[config.mk]
export PLATFORM = asap7
export DESIGN_NAME = fuzzy_mapping_seq
export DESIGN_NICKNAME = d
export VERILOG_FILES = /design/src/rtl/fuzzy_mapping_seq.sv
export SDC_FILE = /design/constraint.sdc
export NUM_CORES = 1
export LEC_CHECK = 0
export ABC_CLOCK_PERIOD_IN_PS = 440
export BUFFER_PORTS_ARGS = -buffer_cell BUFx4_ASAP7_75t_R
export CORE_MARGIN = 2.5
export CORE_UTILIZATION = 45
export CORNER = TC
export DETAILED_ROUTE_END_ITERATION = 7
export PLACE_DENSITY = 0.64
export REMOVE_ABC_BUFFERS = 1
export SYNTH_ARGS = -nofsm -noshare
export SYNTH_HDL_FRONTEND = slang
export SYNTH_SLANG_ARGS = --single-unit
[constraint.sdc]
# times in ps, capacitances in fF
create_clock -name Clk -period 440 [get_ports Clk]
set_input_delay 0 -clock Clk [delete_from_list [all_inputs] [get_ports Clk]]
set_output_delay 0 -clock Clk [all_outputs]
set_load 1 [all_outputs]
[src/rtl/fuzzy_mapping_seq.sv]
// fuzzy_mapping_seq
//   Multi-channel sequential trapezoid fuzzifier. Each channel holds four
//   programmable nodes N0<=N1<=N2<=N3. An accepted sample is classified
//   against its channel's nodes. For the rising and falling slopes, a serial
//   encoder produces a LEVELS-bit thermometer code, one bit per cycle.
// Ports:
//   Clk/Reset                     clock, async active-high reset
//   CfgWe/CfgChan/CfgNode/CfgData node write port (any state)
//   InValid/InReady/InChan/InFixed   sample handshake
//   OutValid/OutReady/OutChan        result handshake
//   LocalFlag   {rising,core,falling}
//   LongBitData thermometer membership code, LSB-first fill
//   OutOfRange  sample outside [N0,N3]
//   ErrorReturn non-monotonic nodes or bad channel
module fuzzy_mapping_seq #(
  parameter int IN_W     = 4,
  parameter int LEVELS   = 10,
  parameter int CHANNELS = 2,
  parameter int NODE0    = 0,
  parameter int NODE1    = 4,
  parameter int NODE2    = 8,
  parameter int NODE3    = 12,
  localparam int CW      = (CHANNELS > 1) ? $clog2(CHANNELS) : 1
) (
  input  logic              Clk,
  input  logic              Reset,
  input  logic              CfgWe,
  input  logic [CW-1:0]     CfgChan,
  input  logic [1:0]        CfgNode,
  input  logic [IN_W-1:0]   CfgData,
  input  logic              InValid,
  output logic              InReady,
  input  logic [CW-1:0]     InChan,
  input  logic [IN_W-1:0]   InFixed,
  output logic              OutValid,
  input  logic              OutReady,
  output logic [CW-1:0]     OutChan,
  output logic [2:0]        LocalFlag,
  output logic [LEVELS-1:0] LongBitData,
  output logic              OutOfRange,
  output logic              ErrorReturn
);

  localparam int KW = $clog2(LEVELS + 1);
  localparam int PW = IN_W + KW;  // holds num*LEVELS and k*span without overflow

  typedef enum logic [1:0] {IDLE, CALC, DONE} state_t;
  state_t state, stateNext;

  logic [IN_W-1:0] nodes [CHANNELS][4];

  logic [PW-1:0] prod, span, acc;
  logic [KW-1:0] bitIdx;

  // Classification of the incoming sample against the current (pre-write) nodes
  logic              badChan, accept;
  logic [IN_W-1:0]   n0, n1, n2, n3;
  logic [2:0]        cFlag;
  logic [LEVELS-1:0] cCode;
  logic              cErr, cOor, cCalc;
  logic [IN_W-1:0]   cNum, cSpan;

  assign InReady  = (state == IDLE);
  assign OutValid = (state == DONE);
  assign accept   = InValid && InReady;

  always_comb begin
    badChan = (32'(InChan) >= CHANNELS);
    n0 = '0; n1 = '0; n2 = '0; n3 = '0;
    if (!badChan) begin
      n0 = nodes[InChan][0];
      n1 = nodes[InChan][1];
      n2 = nodes[InChan][2];
      n3 = nodes[InChan][3];
    end
    cFlag = 3'b000;
    cCode = '0;
    cErr  = 1'b0;
    cOor  = 1'b0;
    cCalc = 1'b0;
    cNum  = '0;
    cSpan = '0;
    if (badChan || n0 > n1 || n1 > n2 || n2 > n3) begin
      cErr = 1'b1;
    end else if (InFixed < n0 || InFixed > n3) begin
      cOor = 1'b1;
    end else if (InFixed >= n1 && InFixed <= n2) begin
      // core takes both boundaries, so the slopes below never see span==0
      cFlag = 3'b010;
      cCode = '1;
    end else if (InFixed < n1) begin
      cFlag = 3'b100;
      cCalc = 1'b1;
      cNum  = InFixed - n0;
      cSpan = n1 - n0;
    end else begin
      cFlag = 3'b001;
      cCalc = 1'b1;
      cNum  = n3 - InFixed;
      cSpan = n3 - n2;
    end
  end

  always_ff @(posedge Clk or posedge Reset) begin
    if (Reset) state <= IDLE;
    else       state <= stateNext;
  end

  always_comb begin
    stateNext = state;
    case (state)
      IDLE: if (accept) stateNext = cCalc ? CALC : DONE;
      CALC: if (bitIdx == KW'(LEVELS - 1)) stateNext = DONE;
      DONE: if (OutReady) stateNext = IDLE;
      default: stateNext = IDLE;
    endcase
  end

  always_ff @(posedge Clk or posedge Reset) begin
    if (Reset) begin
      for (int c = 0; c < CHANNELS; c++) begin
        nodes[c][0] <= IN_W'(NODE0);
        nodes[c][1] <= IN_W'(NODE1);
        nodes[c][2] <= IN_W'(NODE2);
        nodes[c][3] <= IN_W'(NODE3);
      end
      OutChan     <= '0;
      LocalFlag   <= '0;
      LongBitData <= '0;
      OutOfRange  <= 1'b0;
      ErrorReturn <= 1'b0;
      prod        <= '0;
      span        <= '0;
      acc         <= '0;
      bitIdx      <= '0;
    end else begin
      if (CfgWe && 32'(CfgChan) < CHANNELS)
        nodes[CfgChan][CfgNode] <= CfgData;
      if (accept) begin
        // Snapshot: only num*LEVELS and span are kept, so later node
        // writes cannot disturb the sample in flight.
        OutChan     <= InChan;
        LocalFlag   <= cFlag;
        LongBitData <= cCode;
        OutOfRange  <= cOor;
        ErrorReturn <= cErr;
        prod        <= PW'(cNum) * PW'(LEVELS);
        span        <= PW'(cSpan);
        acc         <= PW'(cSpan);
        bitIdx      <= '0;
      end else if (state == CALC) begin
        // bit k-1 = num*LEVELS >= k*span, acc tracks k*span
        LongBitData[bitIdx] <= (prod >= acc);
        acc                 <= acc + span;
        bitIdx              <= bitIdx + 1'b1;
      end
    end
  end

endmodule

==> results by group, run 1 <==
Layout
  • Layout net count: 700
  • Commonest cells after routing, fill and taps aside: DFFASRHQNx1 (73), TIEHIx1 (73), NAND2x1 (65)
  • ANT cells: 0
  • Share of cells above drive strength 1: 37.3%
  • Final core utilization: 54.7%
  • Layout area overhead: 18.1%
  • Final instance area: 85.9 um^2
  • Filler Cell Count: 865

CTS
  • CTS tree: done
  • CTS max path bufs: 2
  • H-tree lvl count: 3
  • CTS Buf Count: 9
  • CTS clk-pin slew, worst paths: 25 ps
  • Skew-Pair Late Insertion Delay: 64 ps
  • Root Driver: BUFx4
  • CTS Sinks: 73

GRT
  • Largest net degree at the start of global routing: 47
  • Tot GR Track Use: 5.56%
  • Grt total ovfl: 0
  • First-pass GRT wire length: 2.34 mm
  • Vias in the first global route: 4729

Detailed routing
  • DRT Wirelength: 1.45 mm
  • ANT nets after route: 0
  • Vias: 5103
  • DRC viols: 0
  • 1st-pass router iterations: 3
  • Drt via density: 6.64
  • Drt wl/cell: 1.89 um
  • Detailed Route Iter0 Violations: 153

Synth
  • Syn. warnings: 1
  • Ys async rst share: 100%
  • Synth Instances: 533
  • Register area share after synthesis: 38.1%
  • Post-Syn Area per Cell: 0.136 um^2
  • Synth top area cells: DFFASRHQNx1 (38%), NAND2x1 (7.8%), OA21x2 (6.6%)
  • Simple-Gate Fraction of Synth Area: 23.8%
  • Synth Cell Area: 72.7 um^2
  • Post-synth top flop: DFFASRHQNx1
  • Netlist cell types: 43
  • Top-area cell type share of the netlist area: 38.1%
  • Post-synthesis compound-gate area fraction: 24.5%
  • FF+latch count, synth: 73
  • Xor/xnor share of the synthesized area: 3.09%
  • Adder-Cell Fraction of Synth Area: 3.63%
  • Largest family of logic cells by synthesized area: compound AO/OA/AOI/OAI gates
  • Leading area contributor after synthesis: DFFASRHQNx1

Critical path
  • Critical path buffers and inverters: 0
  • Crit end category: flop
  • Slowest CP cell: DFFASRHQNx1
  • Critical Path RT: 486 ps
  • Crit-path max FO: 3
  • Critical path startpoint category: flop
  • Critical path arrival: 483 ps
  • Worst path cell trace: AND2x2 > AO21x2 > NOR2x2 > FAx1 > FAx1 > XOR2x2 > XNOR2x2 > AND3x1 > AOI22x1 > OR3x1 > OA211x2 > AOI221x1 > AND2x2
  • Setup CP Type: reg -> reg
  • CP peak stage delay: 64 ps
  • Critical Path Source: nodes[12]
  • Delay-heaviest family, CP: simple AND/OR/NAND/NOR gates
  • R2R Path Start: nodes[12]

Power and ir drop
  • Peak VDD IR: 1.95 mV
  • Clk pwr share: 17.7%
  • Pwr Total: 0.000751 W
  • Net Sw Frac: 36.6%
  • P_int: 0.000476 W
  • P_sw: 0.000275 W
  • PwrDens: 8750 nW/um^2
  • Static Leak: 61.6 nW
  • Seq pwr share: 32.8%
  • Comb power frac: 49.5%

Placed design
  • Gpl congestion: 0.565
  • Worst slack, placed: -3.80 ps
  • Post-DP HPWL: 1.11 mm
  • I/O Buffers: 34
  • Dpl cell area: 82.1 um^2

Worst hold path
  • Hold WC Path Type: in -> async

Timing
  • Setup Skew: 4.96 ps
  • Peak Freq: 2290 MHz
  • Fin crit period: 437 ps
  • RSZ-0062 raised after global routing: true
  • Final setup viols: 0
  • Fin. Hold Viols: 0
  • Pins Over Slew Limit: 0
  • Final period util: 99.4%
  • Setup ws final: 2.85 ps
  • Rel. slew slack: 45.7%
  • Least-Margin Pin Slew: 174 ps

Floorplan
  • Die Height: 17.7 um
  • Die Wd: 17.7 um
  • Core Region: 157 um^2
  • Initial core utilization: 46.3%
  • I/O pins: 35
  • Row count: 46
  • Die Area: 314 um^2

Outcome
  • Status: finished, final reports clean

Run
  • Max-Cap Viols: 0
==> final timing paths <==
kind | cells past startpoint | to | slack (ps)
worst min register to register | 1 | LocalFlag[1] | 56
max in group asynchronous | 5 | acc[4] | 300
worst min-delay path | 4 | nodes[20] | 3
min in group Clk | 5 | OutChan | 9
worst max-delay path | 13 | prod[4] | 3
worst max register to register | 13 | prod[4] | 3
==> power groups by stage <==
stage / clock network [W] / registers (W) / logic (W)
final: 0.000133 / 0.000246 / 0.000372
after global routing: 0.000142 / 0.000249 / 0.000392
after CTS: 0.000135 / 0.000246 / 0.000370
after detailed placement: 0 / 0.000251 / 0.000363
after global placement: 0 / 0.000251 / 0.000360
after floorplan: 0 / 0.000248 / 0.000284
==> state kept, by name, indices dropped and copies added (netlist names), 2 cells and up <==
register     count
nodes           32
span             4
prod             7
LongBitData     10
acc              8
state            2
LocalFlag        3
bitIdx           4
==> stage by stage <==
stage / TNS (ps) / std cells / hold slack [ps]
3_3_place_gp: 0 / 728 / 42.1
6_report: 0 / 768 / 2.73
2_1_floorplan: -150 / 575 / 10.7
5_1_grt: -85.7 / 768 / 1.93
3_5_place_dp: -11.3 / 728 / 41.2
4_1_cts: -0.169 / 763 / 1.78
==> area by class of cell <==
cell class | instances | area (um^2) | share of cell area [%]
Clock inverter | 3 | 0.277 | 0.323
Sequential cell | 73 | 27.7 | 32.2
Tap cell | 92 | 2.68 | 3.12
Timing Repair Buffer | 86 | 7.84 | 9.13
Tie cell | 73 | 3.19 | 3.72
Inverter | 59 | 2.61 | 3.04
Clock buffer | 12 | 1.40 | 1.63
Multi-Input combinational cell | 370 | 40.2 | 46.8
==> synthesized netlist by cell type, drive strengths merged (2+ instances only) <==
| cell | count |
|---|---|
| AOI211 | 2 |
| AO21 | 30 |
| AO22 | 3 |
| OAI22 | 5 |
| AOI21 | 11 |
| OR2 | 14 |
| NAND2 | 66 |
| OA22 | 2 |
| OA21 | 47 |
| BUF | 30 |
| AO221 | 3 |
| AOI221 | 3 |
| OA31 | 2 |
| OR4 | 5 |
| AO211 | 3 |
| XNOR2 | 10 |
| XOR2 | 4 |
| DFFASRHQN | 73 |
| NOR3 | 4 |
| OAI21 | 13 |
| MAJ | 3 |
| FA | 11 |
| AO32 | 2 |
| AND3 | 19 |
| OR3 | 27 |
| AND4 | 4 |
| AOI22 | 8 |
| AND2 | 37 |
| OA211 | 16 |
| INV | 59 |
| NOR2 | 12 |
==> per-layer routing <==
layer	wire length (um)	part of all wire, %	GRT usage (%)
M7	0	0	0
M6	0	0	0
M5	26	1.8	1.43
M4	88	6.1	1.57
M3	766	53	11.7
M2	566	39	12.1
==> worst min-delay path: stages <==
cell   delay [ps]
BUFx2          15
BUFx4          24
BUFx2          19
INVx2          47
==> kinds of logic after synthesis <==
kind of cell,Yosys count
buffers and inverters,89
XOR/XNOR,14
flip-flops,73
other,1
AND/OR/NAND/NOR,190
adder cells (fa/ha/maj),14
AO/OA/AOI/OAI,152
==> what timing repair did <==
item / in CTS / in global routing
endpoints found under the hold margin: 61 / 0
setup buffers: 4 / 5
endpoints found under the setup margin: 10 / 19
hold buffers: 16 / 0
resized for setup: 3 / 3
pin swaps: 16 / 9
Note: power is estimated with default switching activity, not from simulation.
==> run 2: changes to the inputs <==
--- a/config.mk
+++ b/config.mk
@@ -10,6 +10,8 @@
 export CORE_MARGIN = 2.5
 export CORE_UTILIZATION = 45
 export CORNER = TC
+export CTS_BUF_LIST = BUFx2_ASAP7_75t_R BUFx4_ASAP7_75t_R BUFx8_ASAP7_75t_R
+export CTS_CLUSTER_SIZE = 10
 export DETAILED_ROUTE_END_ITERATION = 7
 export PLACE_DENSITY = 0.64
 export REMOVE_ABC_BUFFERS = 1
==> run 2 against run 1 <==
First-iteration DRC count is 20% lower. Cell count unchanged. Global-route usage barely moved. Wire length fell by 0.14%. Largest cell class unchanged.
==> results by group, run 2 (synthesis gave the netlist of run 1 again) <==
Layout
  • Share of cells above drive strength 1: 37.3% (unchanged)
  • Max FFs per register: 32 (unchanged)
  • Layout net count: 700 (unchanged)
  • Final instance area: 85.6 um^2 (was 85.9 um^2)
  • Commonest cells after routing, fill and taps aside: DFFASRHQNx1 (73), TIEHIx1 (73), NAND2x1 (65) (unchanged)
  • ANT cells: 0 (unchanged)
  • Layout area overhead: 17.7% (was 18.1%)
  • Biggest regs: nodes x32, LongBitData x10, acc x8 (unchanged)
  • Biggest register: nodes (unchanged)

Detailed routing
  • DRT Wirelength: 1.45 mm (about the same)
  • Vias: 5090 (was 5103)
  • ANT nets after route: 0 (unchanged)
  • Drt via density: 6.63 (was 6.64)
  • 1st-pass router iterations: 3 (unchanged)
  • Detailed Route Iter0 Violations: 122 (was 153)
  • Drt wl/cell: 1.88 um (was 1.89 um)
  • DRC viols: 0 (unchanged)

Timing
  • Final period util: 99.3% (was 99.4%)
  • Hold WS: 2.51 ps (was 2.73 ps)
  • Fin. Hold Viols: 0 (unchanged)
  • RSZ-0062 raised after global routing: true (unchanged)
  • Setup tns final: 0 ps (unchanged)
  • Peak Freq: 2290 MHz (about the same)
  • Setup Skew: 4.77 ps (was 4.96 ps)
  • Least-Margin Pin Slew: 169 ps (was 174 ps)
  • Pins Over Slew Limit: 0 (unchanged)
  • Rel. slew slack: 47.3% (was 45.7%)
  • Final setup viols: 0 (unchanged)
  • Setup ws final: 2.93 ps (was 2.85 ps)
  • Fin crit period: 437 ps (about the same)

Power and ir drop
  • Peak VDD IR: 1.91 mV (was 1.95 mV)
  • P_sw: 0.000276 W (was 0.000275 W)
  • Pwr Total: 0.000734 W (was 0.000751 W)
  • Static Leak: 61.1 nW (was 61.6 nW)
  • P_int: 0.000458 W (was 0.000476 W)
  • Comb power frac: 50.7% (was 49.5%)
  • Seq pwr share: 33.6% (was 32.8%)
  • Clk pwr share: 15.8% (was 17.7%)
  • PwrDens: 8570 nW/um^2 (was 8750 nW/um^2)
  • Net Sw Frac: 37.5% (was 36.6%)

CTS
  • CTS Sinks: 73 (unchanged)
  • CTS max path bufs: 2 (unchanged)
  • CTS clk-pin slew, worst paths: 25 ps (about the same)
  • Skew-Pair Late Insertion Delay: 65 ps (was 64 ps)
  • CTS Buf Count: 9 (unchanged)
  • H-tree lvl count: 3 (unchanged)
  • CTS tree: done (unchanged)
  • Root Driver: BUFx4 (unchanged)

GRT
  • Grt total ovfl: 0 (unchanged)
  • Largest net degree at the start of global routing: 47 (unchanged)
  • First-pass GRT wire length: 2.34 mm (about the same)
  • Tot GR Track Use: 5.58% (was 5.56%)
  • Vias in the first global route: 4737 (was 4729)

Critical path
  • Crit-path max FO: 3 (unchanged)
  • Critical path arrival: 483 ps (about the same)
  • Critical path startpoint category: flop (unchanged)
  • Critical Path RT: 486 ps (about the same)
  • Reg2reg path depth: 13 (unchanged)
  • Crit end category: flop (unchanged)
  • Setup CP Type: reg -> reg (unchanged)

Floorplan
  • Die Height: 17.7 um (unchanged)
  • Die Area: 314 um^2 (unchanged)
  • Initial core utilization: 46.3% (unchanged)
  • Core Region: 157 um^2 (unchanged)
  • Die Wd: 17.7 um (unchanged)
  • I/O pins: 35 (unchanged)
  • Row count: 46 (unchanged)

Placed design
  • Dpl cell area: 82.1 um^2 (unchanged)
  • I/O Buffers: 34 (unchanged)
  • Gpl congestion: 0.565 (unchanged)
  • Worst slack, placed: -3.80 ps (unchanged)
  • Post-DP HPWL: 1.11 mm (unchanged)

Outcome
  • Status: finished, final reports clean (unchanged)

Run
  • Max-Cap Viols: 0 (unchanged)

Worst hold path
  • Hold WC Path Type: in -> async (unchanged)
## run 2: power by group through the flow
stage	combinational, W	clock, W	sequential (W)
after global placement	0.000360	0	0.000251
after floorplan	0.000284	0	0.000248
after global routing	0.000392	0.000124	0.000249
after CTS	0.000370	0.000118	0.000246
after detailed placement	0.000363	0	0.000251
final	0.000372	0.000116	0.000246
## run 2: path summary, 6_finish.rpt
kind                                 to  slack, ps    startpoint
min reg2reg                LocalFlag[1]         56  LocalFlag[1]
max reg2reg                     prod[4]          3     nodes[12]
max in group asynchronous       prod[4]        302         Reset
min in group Clk                OutChan          9        InChan
min                           nodes[21]          3         Reset
max                             prod[4]          3     nodes[12]
## run 2: what timing repair did
| item | CTS | global route |
|---|---|---|
| hold buffers | 16 | 0 |
| setup endpoints to repair | 10 | 19 |
| hold endpoints to repair | 61 | 0 |
| gates resized for setup | 3 | 3 |
| pin swaps | 14 | 8 |
| setup buffers | 4 | 5 |
## run 2: worst max-delay path: stages, from the launching register on
cell and delay [ps]:
DFFASRHQNx1 64, AND2x2 26, AO21x2 31, NOR2x2 15, FAx1 32, FAx1 36, XOR2x2 33, XNOR2x2 28
AND3x1 26, AOI22x1 16, OR3x1 39, OA211x2 39, AOI221x1 14, AND2x2 20
## run 2: metrics by stage
step | util, % | std cells
2_1_floorplan | - | 575
3_3_place_gp | 52.3 | 728
3_5_place_dp | 52.3 | 728
4_1_cts | 54.2 | 763
5_1_grt | 54.5 | 768
6_report | 54.5 | 768
## run 2: cell type report
type | instances | area (um^2)
Fill cell | 865 | 71.3
Multi-Input combinational cell | 370 | 40.2
Sequential cell | 73 | 27.7
Timing Repair Buffer | 86 | 7.84
Tie cell | 73 | 3.19
Tap cell | 92 | 2.68
Inverter | 59 | 2.61
Clock buffer | 10 | 0.991
Clock inverter | 5 | 0.394
## run 2: routing by layer
metal / track usage [%] / vias up / wire length (um)
M6: 0 / 0 / 0
M5: 1.54 / 0 / 29
M1: - / 1982 / -
M7: 0 / - / 0
M4: 1.57 / 30 / 85
M3: 11.7 / 176 / 768
M2: 12.1 / 2902 / 563
==> run 3: changes to the inputs <==
--- a/config.mk
+++ b/config.mk
@@ -5,7 +5,8 @@
 export SDC_FILE = /design/constraint.sdc
 export NUM_CORES = 1
 export LEC_CHECK = 0
-export ABC_CLOCK_PERIOD_IN_PS = 440
+export ABC_AREA = 1
+export ABC_CLOCK_PERIOD_IN_PS = 510
 export BUFFER_PORTS_ARGS = -buffer_cell BUFx4_ASAP7_75t_R
 export CORE_MARGIN = 2.5
 export CORE_UTILIZATION = 45
@@ -13,7 +14,7 @@
 export CTS_BUF_LIST = BUFx2_ASAP7_75t_R BUFx4_ASAP7_75t_R BUFx8_ASAP7_75t_R
 export CTS_CLUSTER_SIZE = 10
 export DETAILED_ROUTE_END_ITERATION = 7
-export PLACE_DENSITY = 0.64
+export PLACE_DENSITY = 0.62
 export REMOVE_ABC_BUFFERS = 1
 export SYNTH_ARGS = -nofsm -noshare
 export SYNTH_HDL_FRONTEND = slang
==> constraint.sdc (replaced) <==
# times in ps, capacitances in fF
create_clock -name Clk -period 510 [get_ports Clk]
set_input_delay 0 -clock Clk [delete_from_list [all_inputs] [get_ports Clk]]
set_output_delay 0 -clock Clk [all_outputs]
set_load 1 [all_outputs]
==> run 3 against run 2 <==
Global-route usage fell by 0.13 points. Sequential cell count did not move. Die area rose by 2.8%. Synthesized cell count rose by 11%. Worst setup slack improved by 43 ps. Power fell by 5.7%. Cell count rose by 5.9%. First-iteration DRC count fell by 9.0%. Highest routed layer unchanged.
==> results by group, run 3 <==
Floorplan
  • Die Area: 322 um^2 (was 314 um^2)
  • Die Height: 18.0 um (was 17.7 um)
  • I/O pins: 35 (unchanged)
  • Die Wd: 18.0 um (was 17.7 um)
  • Row count: 47 (was 46)
  • Initial core utilization: 46.1% (was 46.3%)
  • Core Region: 164 um^2 (was 157 um^2)

Critical path
  • CP peak stage delay: 64 ps (about the same)
  • Critical path startpoint category: flop (unchanged)
  • Setup CP Type: reg -> reg (unchanged)
  • Crit-path max FO: 10 (was 3)
  • Slowest CP cell: DFFASRHQNx1 (unchanged)
  • Worst path cell trace: AND2x2 > AO21x1 > INVx1 > NOR2x1 > FAx1 > FAx1 > OAI21x1 > OAI21x1 > NOR2x1 > NAND3x1 > NOR2x2 > NAND2x2 > NOR2x2 > AOI21x1 > OAI21x1 > OAI21x1 (was AND2x2 > AO21x2 > NOR2x2 > FAx1 > FAx1 > XOR2x2 > XNOR2x2 > AND3x1 > AOI22x1 > OR3x1 > OA211x2 > AOI221x1 > AND2x2)
  • Most used cell, CP: OAI21x1
  • Reg2reg path depth: 16 (was 13)
  • Crit end category: flop (unchanged)
  • Critical Path RT: 556 ps (was 486 ps)
  • Critical path arrival: 511 ps (was 483 ps)

Layout
  • ANT cells: 0 (unchanged)
  • Max FFs per register: 32 (unchanged)
  • Commonest cells after routing, fill and taps aside: INVx1 (91), NOR2x1 (77), NAND2x1 (75) (was DFFASRHQNx1 (73), TIEHIx1 (73), NAND2x1 (65))
  • Share of cells above drive strength 1: 20.4% (was 37.3%)
  • Layout net count: 742 (was 700)
  • Biggest register: nodes (unchanged)
  • Fin cells: 813 (was 768)
  • Biggest regs: nodes x32, LongBitData x10, acc x8 (unchanged)
  • Filler Cell Count: 894 (was 865)
  • Layout area overhead: 14.0% (was 17.7%)
  • Most common cell after layout, fill and taps aside: INVx1

Timing
  • Setup Skew: 4.03 ps (was 4.77 ps)
  • Setup tns final: 0 ps (unchanged)
  • RSZ-0062 raised after global routing: false (was true)
  • Least-Margin Pin Slew: 160 ps (was 169 ps)
  • Fin. Hold Viols: 0 (unchanged)
  • Fin crit period: 464 ps (was 437 ps)
  • Final setup viols: 0 (unchanged)
  • Rel. slew slack: 50.0% (was 47.3%)
  • Final period util: 91.1% (was 99.3%)
  • Peak Freq: 2150 MHz (was 2290 MHz)
  • Pins Over Slew Limit: 0 (unchanged)

Placed design
  • I/O Buffers: 34 (unchanged)
  • Post-DP HPWL: 1.12 mm (was 1.11 mm)
  • Gpl congestion: 0.557 (was 0.565)
  • Placed cell count: 775 (was 728)

Detailed routing
  • 1st-pass router iterations: 3 (unchanged)
  • ANT nets after route: 0 (unchanged)
  • Detailed Route Iter0 Violations: 111 (was 122)
  • DRC viols: 0 (unchanged)
  • Vias: 4993 (was 5090)
  • DRT Wirelength: 1.39 mm (was 1.45 mm)
  • Drt via density: 6.14 (was 6.63)
  • Drt wl/cell: 1.71 um (was 1.88 um)

CTS
  • Skew-Pair Late Insertion Delay: 65 ps (about the same)
  • H-tree lvl count: 3 (unchanged)
  • CTS Sinks: 73 (unchanged)
  • CTS Buf Count: 9 (unchanged)
  • CTS tree: done (unchanged)
  • CTS max path bufs: 2 (unchanged)
  • Post-CTS setup buffer count: 0 (was 4)
  • Root Driver: BUFx4 (unchanged)
  • CTS clk-pin slew, worst paths: 25 ps (about the same)

Synth
  • Leading area contributor after synthesis: DFFASRHQNx1 (unchanged)
  • Post-Syn Area per Cell: 0.127 um^2 (was 0.136 um^2)
  • Count leader, synth: INVx1 (was DFFASRHQNx1)
  • Netlist cell types: 38 (was 43)
  • Simple-Gate Fraction of Synth Area: 29.0% (was 23.8%)
  • Largest family of logic cells by synthesized area: simple AND/OR/NAND/NOR gates (was compound AO/OA/AOI/OAI gates)
  • Post-synthesis compound-gate area fraction: 20.9% (was 24.5%)
  • FF+latch count, synth: 73 (unchanged)
  • Ys async rst share: 100% (unchanged)
  • Xor/xnor share of the synthesized area: 1.51% (was 3.09%)
  • Top-area cell type share of the netlist area: 36.6% (was 38.1%)
  • Synth Instances: 594 (was 533)
  • Syn. warnings: 1 (unchanged)
  • Synth top area cells: DFFASRHQNx1 (37%), NOR2x1 (8.9%), NAND2x1 (8.7%) (was DFFASRHQNx1 (38%), NAND2x1 (7.8%), OA21x2 (6.6%))
  • Post-synth top flop: DFFASRHQNx1 (unchanged)
  • Synth Cell Area: 75.6 um^2 (was 72.7 um^2)
  • Register area share after synthesis: 36.6% (was 38.1%)
  • Adder-Cell Fraction of Synth Area: 3.15% (was 3.63%)
  • Commonest cells post-synth: INVx1 (92), NOR2x1 (77), NAND2x1 (75) (was DFFASRHQNx1 (73), NAND2x1 (65), INVx1 (58))

Power and ir drop
  • P_int: 0.000394 W (was 0.000458 W)
  • Net Sw Frac: 43.1% (was 37.5%)
  • PwrDens: 8030 nW/um^2 (was 8570 nW/um^2)
  • Clk pwr share: 14.8% (was 15.8%)
  • Static Leak: 56.0 nW (was 61.1 nW)
  • Comb power frac: 52.0% (was 50.7%)
  • Peak VDD IR: 1.88 mV (was 1.91 mV)
  • P_sw: 0.000298 W (was 0.000276 W)
  • Seq pwr share: 33.2% (was 33.6%)

GRT
  • Largest net degree at the start of global routing: 45 (was 47)
  • First-pass GRT wire length: 2.31 mm (was 2.34 mm)
  • Tot GR Track Use: 5.45% (was 5.58%)
  • Vias in the first global route: 4829 (was 4737)
  • Grt total ovfl: 0 (unchanged)

Worst hold path
  • Hold Crit Depth: 4
  • Hold WC Path Type: in -> reg (was in -> async)

Outcome
  • Status: finished, final reports clean (unchanged)

Run
  • Max-Cap Viols: 0 (unchanged)
## run 3: routing by layer
metal  track usage (%)  vias up  wire [um]
M7                   0        -          0
M6                   0        0          0
M5                1.56        0         34
M4                1.48       30         84
M3                11.7      174        731
M2                11.6     2768        543
M1                   -     2021          -
## run 3: repair_timing
| action | in CTS | in global routing |
|---|---|---|
| hold buffers | 21 | 1 |
| endpoints found under the hold margin | 64 | 2 |
| resized for setup | 0 | 0 |
## run 3: final timing paths
path,startpoint,to,slack (ps)
setup / recovery,nodes[0],prod[6],46
hold / removal,CfgData[1],nodes[29],6
setup reg to reg,nodes[0],prod[6],46
hold reg to reg,span[1],span[1],56
max in group asynchronous,Reset,acc[6],355
min in group asynchronous,Reset,nodes[28],17
## run 3: power by group through the flow
stage / combinational, W / sequential, W / clock (W)
2_1_floorplan: 0.000291 / 0.000230 / 0
3_3_place_gp: 0.000357 / 0.000234 / 0
3_5_place_dp: 0.000360 / 0.000235 / 0
4_1_cts: 0.000364 / 0.000231 / 0.000105
5_1_grt: 0.000382 / 0.000233 / 0.000110
6_report: 0.000360 / 0.000230 / 0.000102
## run 3: cell families (layout without fill, tap and decap cells)
kind of cell | after synthesis | in the layout
and+or+nand+nor | 233 | 233
AOI/OAI and AO/OA | 148 | 148
buffers and inverters | 120 | 173
DFF | 73 | 73
adders and majority gates | 12 | 12
xor gates and xnor gates | 7 | 7
other | 1 | 73
## run 3: critical path, delay by kind of cell, from the launching register on
kind / cells / cell delay (ps)
simple gates: 7 / 180
fa+ha+maj: 2 / 64
compound gates: 6 / 113
buf+inv: 1 / 21
flops: 1 / 64
## run 3: cell type report
type	count	area, um^2	area share (%)
multi-input cells	400	41.2	47.9
flip-flops and latches	73	27.7	32.1
repair buffers	62	5.60	6.50
inverters	95	4.23	4.91
tie cells	73	3.19	3.71
well taps	94	2.74	3.18
clock buffers	9	0.919	1.07
clock inverters	7	0.554	0.643
## run 3: stage by stage
stage / hold slack (ps) / cell area, um^2 / util [%] / setup slack (ps) / power [W]
finish: 5.78 / 86.1 / 52.6 / 45.5 / 0.000692
CTS: 2.60 / 86.1 / 52.5 / 45.6 / 0.000699
global route: 1.33 / 86.1 / 52.6 / 20.2 / 0.000725
floorplan: 7.91 / 76.3 / - / 57.0 / 0.000521
global placement: 39.3 / 83.0 / 50.7 / 53.0 / 0.000591
detailed placement: 38.9 / 83.0 / 50.7 / 44.2 / 0.000595
